[config.mk]
export PLATFORM = asap7
export DESIGN_NAME = mips_muldiv
export DESIGN_NICKNAME = d
export VERILOG_FILES = /design/src/rtl/mips_muldiv.sv
export SDC_FILE = /design/constraint.sdc
export NUM_CORES = 1
export LEC_CHECK = 0
export ABC_CLOCK_PERIOD_IN_PS = 620
export BUFFER_PORTS_ARGS = -buffer_cell BUFx2_ASAP7_75t_R
export CORE_MARGIN = 1
export CORE_UTILIZATION = 61
export CORNER = BC
export DETAILED_ROUTE_END_ITERATION = 16
export GPL_TIMING_DRIVEN = 0
export PLACE_DENSITY = 0.83
export SLEW_MARGIN = 30
export SYNTH_ARGS = -nofsm -noshare
export SYNTH_HDL_FRONTEND = slang
export SYNTH_SLANG_ARGS = --single-unit
[constraint.sdc]
# times in ps, capacitances in fF
create_clock -name clk -period 620 [get_ports clk]
set_clock_uncertainty 5 [all_clocks]
set_input_delay 31 -clock clk [delete_from_list [all_inputs] [get_ports clk]]
set_output_delay 31 -clock clk [all_outputs]
set_load 5 [all_outputs]
[src/rtl/mips_muldiv.sv]
// mips_muldiv: iterative MULT/DIV unit with HI/LO registers and MTHI/MTLO writes.
// Define MIPS_MULDIV_DIV_EN to build the restoring divider (DIV/DIVU); otherwise those ops are ignored.
module mips_muldiv (
   input  logic        clk,
   input  logic        reset,
   input  logic        start,
   input  logic [2:0]  op,
   input  logic [31:0] operand_a,
   input  logic [31:0] operand_b,
   output logic        busy,
   output logic        done,
   output logic        div_by_zero,
   output logic [31:0] hi,
   output logic [31:0] lo
);
   typedef enum logic [1:0] {IDLE, CALC, FIX} state_t;
   state_t      state_q, state_d;
   logic [5:0]  cnt_q, cnt_d;
   logic        neg_q, neg_d, done_q, done_d;
   logic [31:0] m_q, m_d, hi_q, hi_d, lo_q, lo_d;
   logic [63:0] acc_q, acc_d, prod, mul_step;
   logic [32:0] sum;
   logic [31:0] abs_a, abs_b;
   logic        a_neg, b_neg, go;
`ifdef MIPS_MULDIV_DIV_EN
   logic        is_div_q, is_div_d, sa_q, sa_d, dbz_q, dbz_d, ge;
   logic [32:0] shl;
   logic [31:0] rsub;
   localparam logic DIV_EN = 1'b1;
`else
   localparam logic DIV_EN = 1'b0;
`endif

   always_comb begin
      a_neg    = ~op[0] & operand_a[31];
      b_neg    = ~op[0] & operand_b[31];
      abs_a    = a_neg ? -operand_a : operand_a;
      abs_b    = b_neg ? -operand_b : operand_b;
      go       = start & ~op[2] & (DIV_EN | ~op[1]);
      // m_q holds the multiplicand or divisor; acc low half starts as multiplier or dividend
      sum      = {1'b0, acc_q[63:32]} + (acc_q[0] ? {1'b0, m_q} : 33'd0);
      mul_step = {sum, acc_q[31:1]};
      prod     = neg_q ? -acc_q : acc_q;
      state_d  = state_q;
      cnt_d    = cnt_q;
      neg_d    = neg_q;
      m_d      = m_q;
      acc_d    = acc_q;
      hi_d     = hi_q;
      lo_d     = lo_q;
      done_d   = 1'b0;
`ifdef MIPS_MULDIV_DIV_EN
      shl      = {acc_q[63:32], acc_q[31]};
      ge       = shl >= {1'b0, m_q};
      rsub     = shl[31:0] - m_q;
      is_div_d = is_div_q;
      sa_d     = sa_q;
      dbz_d    = dbz_q;
`endif
      case (state_q)
         IDLE: begin
            if (start & op[2] & ~op[1]) begin
               hi_d = op[0] ? hi_q : operand_a;
               lo_d = op[0] ? operand_a : lo_q;
            end else if (go) begin
               state_d = CALC;
               cnt_d   = 6'd32;
               m_d     = op[1] ? abs_b : abs_a;
               acc_d   = {32'd0, op[1] ? abs_a : abs_b};
               neg_d   = a_neg ^ b_neg;
`ifdef MIPS_MULDIV_DIV_EN
               is_div_d = op[1];
               sa_d     = a_neg;
               dbz_d    = 1'b0;
`endif
            end
         end
         CALC: begin
            cnt_d   = cnt_q - 6'd1;
            state_d = (cnt_q == 6'd1) ? FIX : CALC;
`ifdef MIPS_MULDIV_DIV_EN
            acc_d   = is_div_q ? {ge ? rsub : shl[31:0], acc_q[30:0], ge} : mul_step;
`else
            acc_d   = mul_step;
`endif
         end
         FIX: begin
            state_d = IDLE;
            done_d  = 1'b1;
`ifdef MIPS_MULDIV_DIV_EN
            // a zero divisor leaves |dividend| as remainder, so the sign fix restores operand_a
            dbz_d = is_div_q & ~|m_q;
            hi_d  = is_div_q ? (sa_q ? -acc_q[63:32] : acc_q[63:32]) : prod[63:32];
            lo_d  = is_div_q ? (~|m_q ? 32'hFFFF_FFFF : neg_q ? -acc_q[31:0] : acc_q[31:0])
                             : prod[31:0];
`else
            hi_d  = prod[63:32];
            lo_d  = prod[31:0];
`endif
         end
         default: state_d = IDLE;
      endcase
   end

   always_ff @(posedge clk or posedge reset) begin
      if (reset) begin
         state_q <= IDLE;
         cnt_q   <= '0;
         neg_q   <= 1'b0;
         m_q     <= '0;
         acc_q   <= '0;
         hi_q    <= '0;
         lo_q    <= '0;
         done_q  <= 1'b0;
      end else begin
         state_q <= state_d;
         cnt_q   <= cnt_d;
         neg_q   <= neg_d;
         m_q     <= m_d;
         acc_q   <= acc_d;
         hi_q    <= hi_d;
         lo_q    <= lo_d;
         done_q  <= done_d;
      end
   end

`ifdef MIPS_MULDIV_DIV_EN
   always_ff @(posedge clk or posedge reset) begin
      if (reset) begin
         is_div_q <= 1'b0;
         sa_q     <= 1'b0;
         dbz_q    <= 1'b0;
      end else begin
         is_div_q <= is_div_d;
         sa_q     <= sa_d;
         dbz_q    <= dbz_d;
      end
   end
   assign div_by_zero = dbz_q;
`else
   assign div_by_zero = 1'b0;
`endif

   assign busy = state_q != IDLE;
   assign done = done_q;
   assign hi   = hi_q;
   assign lo   = lo_q;
endmodule

==> impl_results.md, run 1 <==
* CTS Buf Count at 17
* Yosys warnings at 1
* Hold path startpoint: operand_a[29]
* Peak VDD IR at approximately 2.0 mV
* Library cells used by synthesis at 45
* Leakage power at 0.164 uW
* Commonest non-fill, non-tap cell in the layout: BUFx2
* Syn avg cell area at ~0.13 sq um
* Worst Hold End: lo[29]$_DFFE_PP0P_
* Global Route Usage Sum at between 10% and 20%
* Register bit total from synthesis at 170
* First-pass GRT wire length at between 8000 and 9000 microns
* Detail Route Antenna Nets at 0
* Pin count of the biggest net entering global routing at 44
* Mapped Area at roughly 210 sq um
* Worst-path cell chain: BUFx3 > BUFx2 > BUFx2 > BUFx2 > BUFx2 > BUFx2 > NOR2x1 > FAx1 > NOR3x1 > AO221x1 > AO31x2 > AO21x1 > AO21x1 > AO21x1 > NOR2x1 > AO21x1 > AO221x1
* Ys async rst share at between 90% and 100%
* Cells after synthesis at 1607
* Synth-to-Final Area Change at 14.8%
* Drt pass-1 iters at 4
* CTS root buf: BUFx4
* Slew @ Worst Pin at 81.9 ps
* Core area at between 300 and 400 sq um
* Critical Path End Type: flop
* PortBufs at 130
* Period utilization at between 80% and 90%
* Post-synthesis simple-gate area fraction at a little over a fifth
* Shortest period the worst path allows at about 540 ps
* Reg2Reg Depth at 17
* Top Family by Delay on Critical Path: buffers and inverters
* Clock Sinks at 170
* F_max at 1.84 GHz
* Cell row count at 68
* H-tree levels at 4
* CP peak stage delay at about 42 ps
* Deepest clock path buffer count at 2
* R2R Path End: acc_q[55]$_DFFE_PP0P_
* Adder-Cell Fraction of Synth Area at less than 1%
* Wire per inst at roughly 2.8 microns
* Post-synthesis sequential area ratio at a little under a third
* Relative slew slack at 74.4%
* RSZ-0062 raised after global routing: false
* Via count at between 15000 and 20000
* Min-delay worst type: input port to flop
* HPWL after detailed placement at 4650 microns
* Layout cell share with drive strength beyond 1 at about 42%
* Buf+Inv Stages, Crit Path at 6
* Vias in the first global route at around 16000
* Gpl congestion at about 0.64
* Main combinational cell family by area after synthesis: compound AO/OA/AOI/OAI gates
* Width of the die at a little over 20 microns
* Worst hold stages at 4
* Inst Count DP at about 2000
* Commonest non-fill, non-tap cells in the layout: 293 x BUFx2, 170 x DFFASRHQNx1, 170 x TIEHIx1, 153 x AO21x1, 140 x INVx1
* Highest-delay cell along the critical path: FAx1
* Non-filler cells, final at roughly 2100
* Detailed-route DRC error count at 0
* Max-slew violations at 0
* Routed wire length at 5870 microns
* Setup_tns at 0 ps
* Later-pin clock latency in the skew report at 65 ps
* Worst path arrival time at 586 ps
* Fin nets at a little over 2000
* Worst-path fanout max at 10
* Gr ovfl total at 0
* Number of DRC markers in iteration 0 at around 500
* Worst Path Required at approximately 660 ps
* Worst Setup Path Type: flop to flop
* Ys flop type: DFFASRHQNx1
* Initial core utilization at 61.7%
* Die H at roughly 21 microns
* CTS tree: done
* Max-cap violations at 0
* Compound-gate portion of the synthesized area at 26.0%
* R2R setup slack at approximately 78 ps
* Vias per inst at ~8.3
* Die Footprint at roughly 420 sq um
* Post-CTS setup buffers at 0
* Power Density at roughly 3400 nW/um^2
* Antenna cell count at 0
* Endpoints failing setup at 0
* XOR/XNOR Fraction of Synth Area at a little over an eighth
* Most frequent cell on the critical path: BUFx2
* CP startpoint kind: flop
* Clk pin slew, worst setup/hold paths at between 15 and 20 ps
* Final hold vios at 0
* Worst R2R Start: acc_q[0]$_DFFE_PP0P_
* Top-Level Pins at between 100 and 150
* Run status: complete, no violations
==> metal layers <==
layer	vias up	share of wire (%)	track usage [%]	wire (microns)
M7	-	0	0	0
M6	0	0.034	0	2
M5	4	3.6	4.35	212
M4	192	16	4.99	924
M3	1752	51	36.1	3010
M2	9565	29	36.7	1730
M1	6151	-	-	-
==> kinds of logic after synthesis <==
| logic type | after synthesis |
|---|---|
| adder cells (fa/ha/maj) | 13 |
| XOR/XNOR | 176 |
| buffers and inverters | 260 |
| other | 2 |
| flip-flops | 170 |
| AND/OR/NAND/NOR | 487 |
| AO/OA/AOI/OAI | 499 |
==> synthesized netlist by cell type, types with 2 or more instances <==
library cell / count / share of area (%)
AND5x1: 14 / 0.78
AO32x1: 20 / 1.1
BUFx2: 114 / 4.0
OR2x2: 40 / 1.7
DFFASRHQNx1: 170 / 31
OAI22x1: 16 / 1.1
MAJx2: 12 / 0.75
AND2x2: 66 / 2.8
NOR3x1: 6 / 0.46
OA22x2: 6 / 0.42
OR5x1: 8 / 0.45
NAND2x1: 106 / 4.4
OA211x2: 94 / 5.2
AO21x1: 153 / 6.4
XOR2x2: 41 / 3.1
OA21x2: 87 / 4.2
AND5x2: 2 / 0.28
OAI21x1: 25 / 1.4
OR4x2: 2 / 0.11
OR3x4: 2 / 0.13
AOI21x1: 69 / 3.8
AND4x1: 35 / 1.7
OR2x4: 2 / 0.11
AND3x1: 60 / 2.5
AOI221x1: 2 / 0.20
NOR2x1: 74 / 3.1
NAND3x1: 3 / 0.23
BUFx3: 4 / 0.17
AO22x1: 3 / 0.19
AO221x1: 15 / 1.0
XNOR2x2: 134 / 10
AOI211x1: 5 / 0.42
INVx1: 141 / 2.9
OR3x1: 51 / 2.1
OR4x1: 15 / 0.73
==> worst max path at each step <==
| stage | start | end | depth (start not counted) |
|---|---|---|---|
| floorplan | acc_q[0]$_DFFE_PP0P_ | acc_q[59]$_DFFE_PP0P_ | 17 |
| global placement | acc_q[0]$_DFFE_PP0P_ | acc_q[59]$_DFFE_PP0P_ | 17 |
| detailed placement | acc_q[0]$_DFFE_PP0P_ | acc_q[59]$_DFFE_PP0P_ | 17 |
| CTS | acc_q[0]$_DFFE_PP0P_ | acc_q[59]$_DFFE_PP0P_ | 17 |
| global route | acc_q[0]$_DFFE_PP0P_ | acc_q[59]$_DFFE_PP0P_ | 17 |
| finish | acc_q[0]$_DFFE_PP0P_ | acc_q[55]$_DFFE_PP0P_ | 17 |
==> stage by stage <==
stage	hold slack, ps	instance area (sq um)	setup slack [ps]	total power, uW	utilization [%]
after global routing	0.168	240	69.7	835	70.8
after CTS	0.243	240	86.4	818	70.8
after global placement	41.7	230	98.3	440	67.8
after floorplan	37.2	217	161	409	-
after detailed placement	41.6	231	92.2	438	68.2
final	1.58	240	77.5	821	70.8
==> sequential cells by signal, summed over array words and instances, names as in the netlist <==
register and flops:
acc_q 64, cnt_q 6, done 1, hi 32, lo 32, m_q 32, neg_q 1, state_q 2
==> worst min-delay path, stage by stage <==
cell,delay (ps)
BUFx2,10
BUFx2,17
AND3x1,13
AO221x1,15
==> report_power, final <==
part / switching [uW] / internal, uW / total, uW
logic: 72.8 / 66.2 / 139
registers: 0 / 300 / 300
clock network: 165 / 217 / 382
total: 238 / 583 / 821
==> final cells by class <==
| class | count | area, sq um |
|---|---|---|
| Buffer | 119 | 8.81 |
| Timing Repair Buffer | 183 | 14.3 |
| Multi-Input combinational cell | 1175 | 130 |
| Tap cell | 136 | 3.97 |
| Sequential cell | 170 | 64.4 |
| Fill cell | 1803 | 98.9 |
| Clock inverter | 7 | 0.627 |
| Tie cell | 171 | 7.48 |
| Clock buffer | 23 | 4.65 |
| Inverter | 141 | 6.20 |
==> what timing repair did <==
action	CTS	global route
gates resized for setup	0	0
endpoints found under the hold margin	107	1
hold buffers	48	1
No activity file was read; power rests on OpenSTA's default activity.
==> inputs of run 2 (changes only) <==
--- a/config.mk
+++ b/config.mk
@@ -12,7 +12,8 @@
 export CORNER = BC
 export DETAILED_ROUTE_END_ITERATION = 16
 export GPL_TIMING_DRIVEN = 0
-export PLACE_DENSITY = 0.83
+export PLACE_DENSITY = 0.87
+export REMOVE_ABC_BUFFERS = 1
 export SLEW_MARGIN = 30
 export SYNTH_ARGS = -nofsm -noshare
 export SYNTH_HDL_FRONTEND = slang
==> run 2 against run 1 <==
Register-to-register slack better by 140 ps; global-route usage is 1.8 points lower; critical endpoint is now acc_q[57]$_DFFE_PP0P_; count of clock-buffer cells in the layout stayed put; clock power is 5% lower; largest cell class unchanged; die area stayed put; sequential share of layout area is 0.54 points higher.
==> impl_results.md, run 2 (synthesized netlist as in run 1, its figures left out) <==
* Run status: complete, no violations
* Non-filler cells, final at between 2000 and 2500
* Min-delay worst type: input port to flop
* Antenna cell count at 0
* Top-Level Pins at approximately 140
* WL M2 at around 1600 microns
* M4 WL at ~750 microns
* Gr ovfl total at 0
* CP startpoint kind: flop
* Gpl congestion at about 0.60
* Hold path startpoint: operand_a[1]
* H-tree levels at 4
* Total power at approximately 800 uW
* Worst Path Required at between 600 and 700 ps
* Detail Route Antenna Nets at 0
* Critical Path End Type: flop
* Max-slew violations at 0
* Worst Setup Path Type: flop to flop
* CTS root buf: BUFx4
* Wire per inst at 2.58 microns
* Width of the die at between 20 and 25 microns
* Worst-path fanout max at 14
* Inst Count DP at 1951
* Synth-to-Final Area Change at 12.6%
* Leakage power at approximately 0.16 uW
* Core area at 339 sq um
* Routed wire length at approximately 5200 microns
* Global Route Usage Sum at 15.1%
* Deepest clock path buffer count at 2
* First-pass GRT wire length at between 7000 and 8000 microns
* RSZ-0062 raised after global routing: false
* Number of DRC markers in iteration 0 at 557
* Slew @ Worst Pin at ~200 ps
* Max-cap violations at 0
* Endpoints failing setup at 0
* HPWL after detailed placement at 3870 microns
* Via count at around 17000
* Most flops, register: acc_q
* DR WL M3 at roughly 2700 microns
* Pre-CTS WS at 235 ps
* CTS tree: done
* Die H at a little over 20 microns
* Power Density at approximately 3400 nW/um^2
* Initial core utilization at around three fifths
* Vias per inst at approximately 8.3
* Layout cell share with drive strength beyond 1 at about two fifths
* CTS Buf Count at 17
* Later-pin clock latency in the skew report at between 60 and 70 ps
* Max reg flops at between 60 and 70
* Utilization after layout at about 69%
* Final hold vios at 0
* F_max at ~2.5 GHz
* Pin count of the biggest net entering global routing at between 60 and 70
* Fin worst setup slack at approximately 220 ps
* Relative slew slack at a little over a third
* Vias in the first global route at between 15000 and 20000
* Peak VDD IR at between 2 and 2.5 mV
* Shortest period the worst path allows at 400 ps
* Period utilization at between 60% and 70%
* Commonest non-fill, non-tap cells in the layout: 173 x BUFx2, 170 x DFFASRHQNx1, 170 x TIEHIx1, 153 x AO21x1, 139 x INVx1
* Cell row count at between 60 and 70
* Clk pin slew, worst setup/hold paths at between 10 and 15 ps
* Post-CTS Resized at 0
* Fin nets at around 1900
* Setup_tns at 0 ps
* Critical path origin: acc_q[0]$_DFFE_PP0P_
* Clock Sinks at 170
* Worst R2R Start: acc_q[0]$_DFFE_PP0P_
* Die Footprint at 421 sq um
* Detailed-route DRC error count at 0
* Worst path arrival time at around 440 ps
* PortBufs at around 140
* Top Layer Used: M7
* Commonest non-fill, non-tap cell in the layout: BUFx2
* Drt pass-1 iters at 4
## run 2: cell type report
| type | instances | area [sq um] |
|---|---|---|
| multi-input combinational | 1175 | 130 |
| fill | 1625 | 104 |
| sequential | 170 | 64.4 |
| timing repair buffer | 195 | 18.5 |
| tie | 171 | 7.48 |
| inverter | 141 | 6.23 |
| clock buffer | 23 | 4.23 |
| tap | 136 | 3.97 |
| clock inverter | 9 | 0.758 |
## run 2: critical path, cell delays in order, from the launching register on
cell and delay (ps):
DFFASRHQNx1 60, BUFx10 30, OR3x1 22, INVx1 13, FAx1 35, AOI221x1 17
AO221x1 29, AO31x2 23, AO21x1 28, AND3x1 32, AO21x1 26, AND3x1 24
OR3x1 14, AO32x1 18
## run 2: metal layers
| metal | up-vias | GRT usage (%) |
|---|---|---|
| M1 | 5939 | - |
| M2 | 9067 | 33.1 |
| M3 | 1609 | 33.0 |
| M4 | 165 | 3.57 |
| M5 | 2 | 3.25 |
| M6 | 2 | 0 |
| M7 | - | 0.190 |
## run 2: power by group
part | leakage [uW] | switching (uW) | total (uW) | internal (uW)
clock network | 0.00450 | 169 | 364 | 196
registers | 0.0200 | 0 | 300 | 300
logic | 0.138 | 70.6 | 136 | 65.6
total | 0.162 | 239 | 800 | 561
## run 2: per-stage QoR
step / cell area, sq um / hold slack, ps
after floorplan: 208 / 30.5
after global placement: 222 / 40.7
after detailed placement: 227 / 36.4
after CTS: 235 / 0.0473
after global routing: 235 / 0.0324
final: 235 / 0.975
## run 2: final timing paths
path / end / slack (ps) / cells past startpoint
min in group asynchronous: hi[30]$_DFFE_PP0P_ / 13 / 6
min: lo[1]$_DFFE_PP0P_ / 1 / 4
max in group asynchronous: lo[8]$_DFFE_PP0P_ / 500 / 8
max reg2reg: acc_q[57]$_DFFE_PP0P_ / 220 / 13
min reg2reg: m_q[0]$_DFFE_PP0P_ / 42 / 1
max: acc_q[57]$_DFFE_PP0P_ / 220 / 13
## run 2: repair_timing
action / 4_1_cts / 5_1_grt
endpoints found under the setup margin: 0 / 0
setup buffers: 0 / 0
endpoints found under the hold margin: 110 / 4
hold buffers: 32 / 3
==> inputs of run 3 (changes only) <==
--- a/config.mk
+++ b/config.mk
@@ -5,14 +5,14 @@
 export SDC_FILE = /design/constraint.sdc
 export NUM_CORES = 1
 export LEC_CHECK = 0
-export ABC_CLOCK_PERIOD_IN_PS = 620
+export ABC_CLOCK_PERIOD_IN_PS = 332
 export BUFFER_PORTS_ARGS = -buffer_cell BUFx2_ASAP7_75t_R
 export CORE_MARGIN = 1
-export CORE_UTILIZATION = 61
+export CORE_UTILIZATION = 55
 export CORNER = BC
 export DETAILED_ROUTE_END_ITERATION = 16
 export GPL_TIMING_DRIVEN = 0
-export PLACE_DENSITY = 0.87
+export PLACE_DENSITY = 0.83
 export REMOVE_ABC_BUFFERS = 1
 export SLEW_MARGIN = 30
 export SYNTH_ARGS = -nofsm -noshare
==> constraint.sdc (replaced) <==
# times in ps, capacitances in fF
create_clock -name clk -period 332 [get_ports clk]
set_clock_uncertainty 5 [all_clocks]
set_input_delay 16.6 -clock clk [delete_from_list [all_inputs] [get_ports clk]]
set_output_delay 16.6 -clock clk [all_outputs]
set_load 5 [all_outputs]
==> run 3 against run 2 <==
Wire length is 6.8% higher; maximum frequency up 21%; register-to-register slack lost 220 ps; core utilization down 4.0 points; largest cell class unchanged.
==> impl_results.md, run 3 (synthesized netlist as in run 1, its figures left out) <==
* Later-pin clock latency in the skew report at ~66 ps
* H-tree levels at 4
* Core area at between 300 and 400 sq um
* Commonest non-fill, non-tap cell in the layout: BUFx2
* Period utilization at 99.6%
* Die H at about 22 microns
* Worst-path fanout max at 7
* Peak VDD IR at approximately 4 mV
* Placement Cell Area at about 230 sq um
* Max-slew violations at 0
* Min-delay worst type: input port to asynchronous set/reset pin
* CP startpoint kind: flop
* CTS Buf Count at 17
* Worst Setup Path Type: flop to flop
* R2R Path End: acc_q[57]$_DFFE_PP0P_
* CTS root buf: BUFx4
* Drt pass-1 iters at 6
* Endpoints failing setup at 0
* Gr ovfl total at 0
* Deepest clock path buffer count at 2
* Number of DRC markers in iteration 0 at 495
* Routed wire length at around 5600 microns
* R2R setup slack at approximately 1.5 ps
* Pin count of the biggest net entering global routing at between 60 and 70
* PortBufs at 135
* Max-cap violations at 0
* Total power at between 1500 and 2000 uW
* Initial core utilization at a little under three fifths
* Max reg flops at 64
* Shortest period the worst path allows at roughly 330 ps
* Setup_tns at 0 ps
* Fin worst setup slack at 1.49 ps
* Filler cells at between 1500 and 2000
* Detailed-route DRC error count at 0
* Synth-to-Final Area Change at 16.7%
* Final hold vios at 0
* HPWL after detailed placement at 3890 microns
* Critical Path End Type: flop
* Worst path arrival time at ~380 ps
* Non-filler cells, final at roughly 2100
* F_max at just over 3 GHz
* CTS tree: done
* Reg2Reg Depth at 12
* Worst R2R Start: acc_q[32]$_DFFE_PP0P_
* Vias in the first global route at around 15000
* Design Area, Final at ~240 sq um
* Cell row count at slightly above 70
* Commonest non-fill, non-tap cells in the layout: 261 x BUFx2, 170 x DFFASRHQNx1, 170 x TIEHIx1, 146 x AO21x1, 137 x INVx1
* Slew @ Worst Pin at ~170 ps
* Worst Path Required at just under 400 ps
* Run status: complete, no violations
* Layout cell share with drive strength beyond 1 at between 40% and 50%
* Width of the die at approximately 22 microns
* RSZ-0062 raised after global routing: true
* Top-Level Pins at about 140
* Gpl congestion at 0.600
* Wire per inst at 2.62 microns
* Clk pin slew, worst setup/hold paths at 15 ps
* Leakage power at between 0.15 and 0.2 uW
* Inst Count DP at 1954
* Global Route Usage Sum at approximately 14%
* Fin nets at 2045
* Vias per inst at between 8 and 9
* Detail Route Antenna Nets at 0
* Die Footprint at 462 sq um
* Relative slew slack at 46.3%
* Via count at approximately 17000
* Pre-CTS WS at -60.2 ps
* Power Density at around 6200 nW/um^2
* Clock Sinks at 170
* First-pass GRT wire length at 8310 microns
* Antenna cell count at 0
* Most flops, register: acc_q
[run 3: changes by cell type in the layout (fill, tap and decap cells not counted), sizes merged]
cell,before,now
BUF,218,320
NAND2,106,107
[run 3: routing by layer]
| layer | wire length (microns) | GRT usage, % |
|---|---|---|
| M7 | 0 | 0 |
| M2 | 1610 | 31.0 |
| M4 | 904 | 3.87 |
| M5 | 173 | 3.47 |
| M3 | 2880 | 30.8 |
| M6 | 1 | 0 |
[run 3: stage by stage]
step / hold slack [ps] / util, %
detailed placement: 23.5 / 60.9
CTS: 0.248 / 65.0
finish: 1.55 / 65.5
global placement: 37.6 / 59.5
floorplan: 16.1 / -
global route: 1.15 / 65.5
[run 3: how the worst max path moves through the flow]
| stage | startpoint | to | slack (ps) | cells after the start |
|---|---|---|---|---|
| 6_report | acc_q[32]$_DFFE_PP0P_ | acc_q[57]$_DFFE_PP0P_ | 1 | 12 |
| 5_1_grt | acc_q[32]$_DFFE_PP0P_ | acc_q[57]$_DFFE_PP0P_ | -6 | 12 |
| 4_1_cts | acc_q[0]$_DFFE_PP0P_ | acc_q[57]$_DFFE_PP0P_ | -6 | 14 |
| 3_5_place_dp | acc_q[0]$_DFFE_PP0P_ | acc_q[61]$_DFFE_PP0P_ | -60 | 13 |
| 3_3_place_gp | state_q[1]$_DFFE_PP0P_ | hi[28]$_DFFE_PP0P_ | -399 | 6 |
| 2_1_floorplan | state_q[1]$_DFFE_PP0P_ | hi[28]$_DFFE_PP0P_ | -215 | 6 |
[run 3: timing repair]
action,4_1_cts,5_1_grt
hold endpoints to repair,250,6
hold buffers,119,4
setup endpoints to repair,38,17
pin swaps,12,14
resized for setup,18,10
setup buffers,14,5
cloned,0,1
[run 3: layout make-up]
class,instances,area (sq um),share of cell area (%)
Multi-Input combinational cell,1176,131,53.6
Timing Repair Buffer,297,26.0,10.6
Clock inverter,9,0.758,0.311
Inverter,141,6.28,2.58
Clock buffer,23,4.23,1.73
Tap cell,142,4.14,1.70
Sequential cell,170,64.4,26.4
Tie cell,171,7.48,3.07
[run 3: worst max-delay path, stage by stage (launching register included)]
cell and delay, ps:
DFFASRHQNx1 58, OR3x1 20, INVx2 8, FAx1 37, AOI221x1 18, AO221x1 30
AO31x2 17, AO21x2 22, AND3x4 22, AO21x2 22, AND3x1 17, OR3x1 21
AO32x1 23
[run 3: power by group]
group | switching [uW] | internal (uW) | leakage [uW] | total, uW
sequential | 0 | 560 | 0.0200 | 560
combinational | 141 | 139 | 0.144 | 280
clock | 317 | 366 | 0.00450 | 683
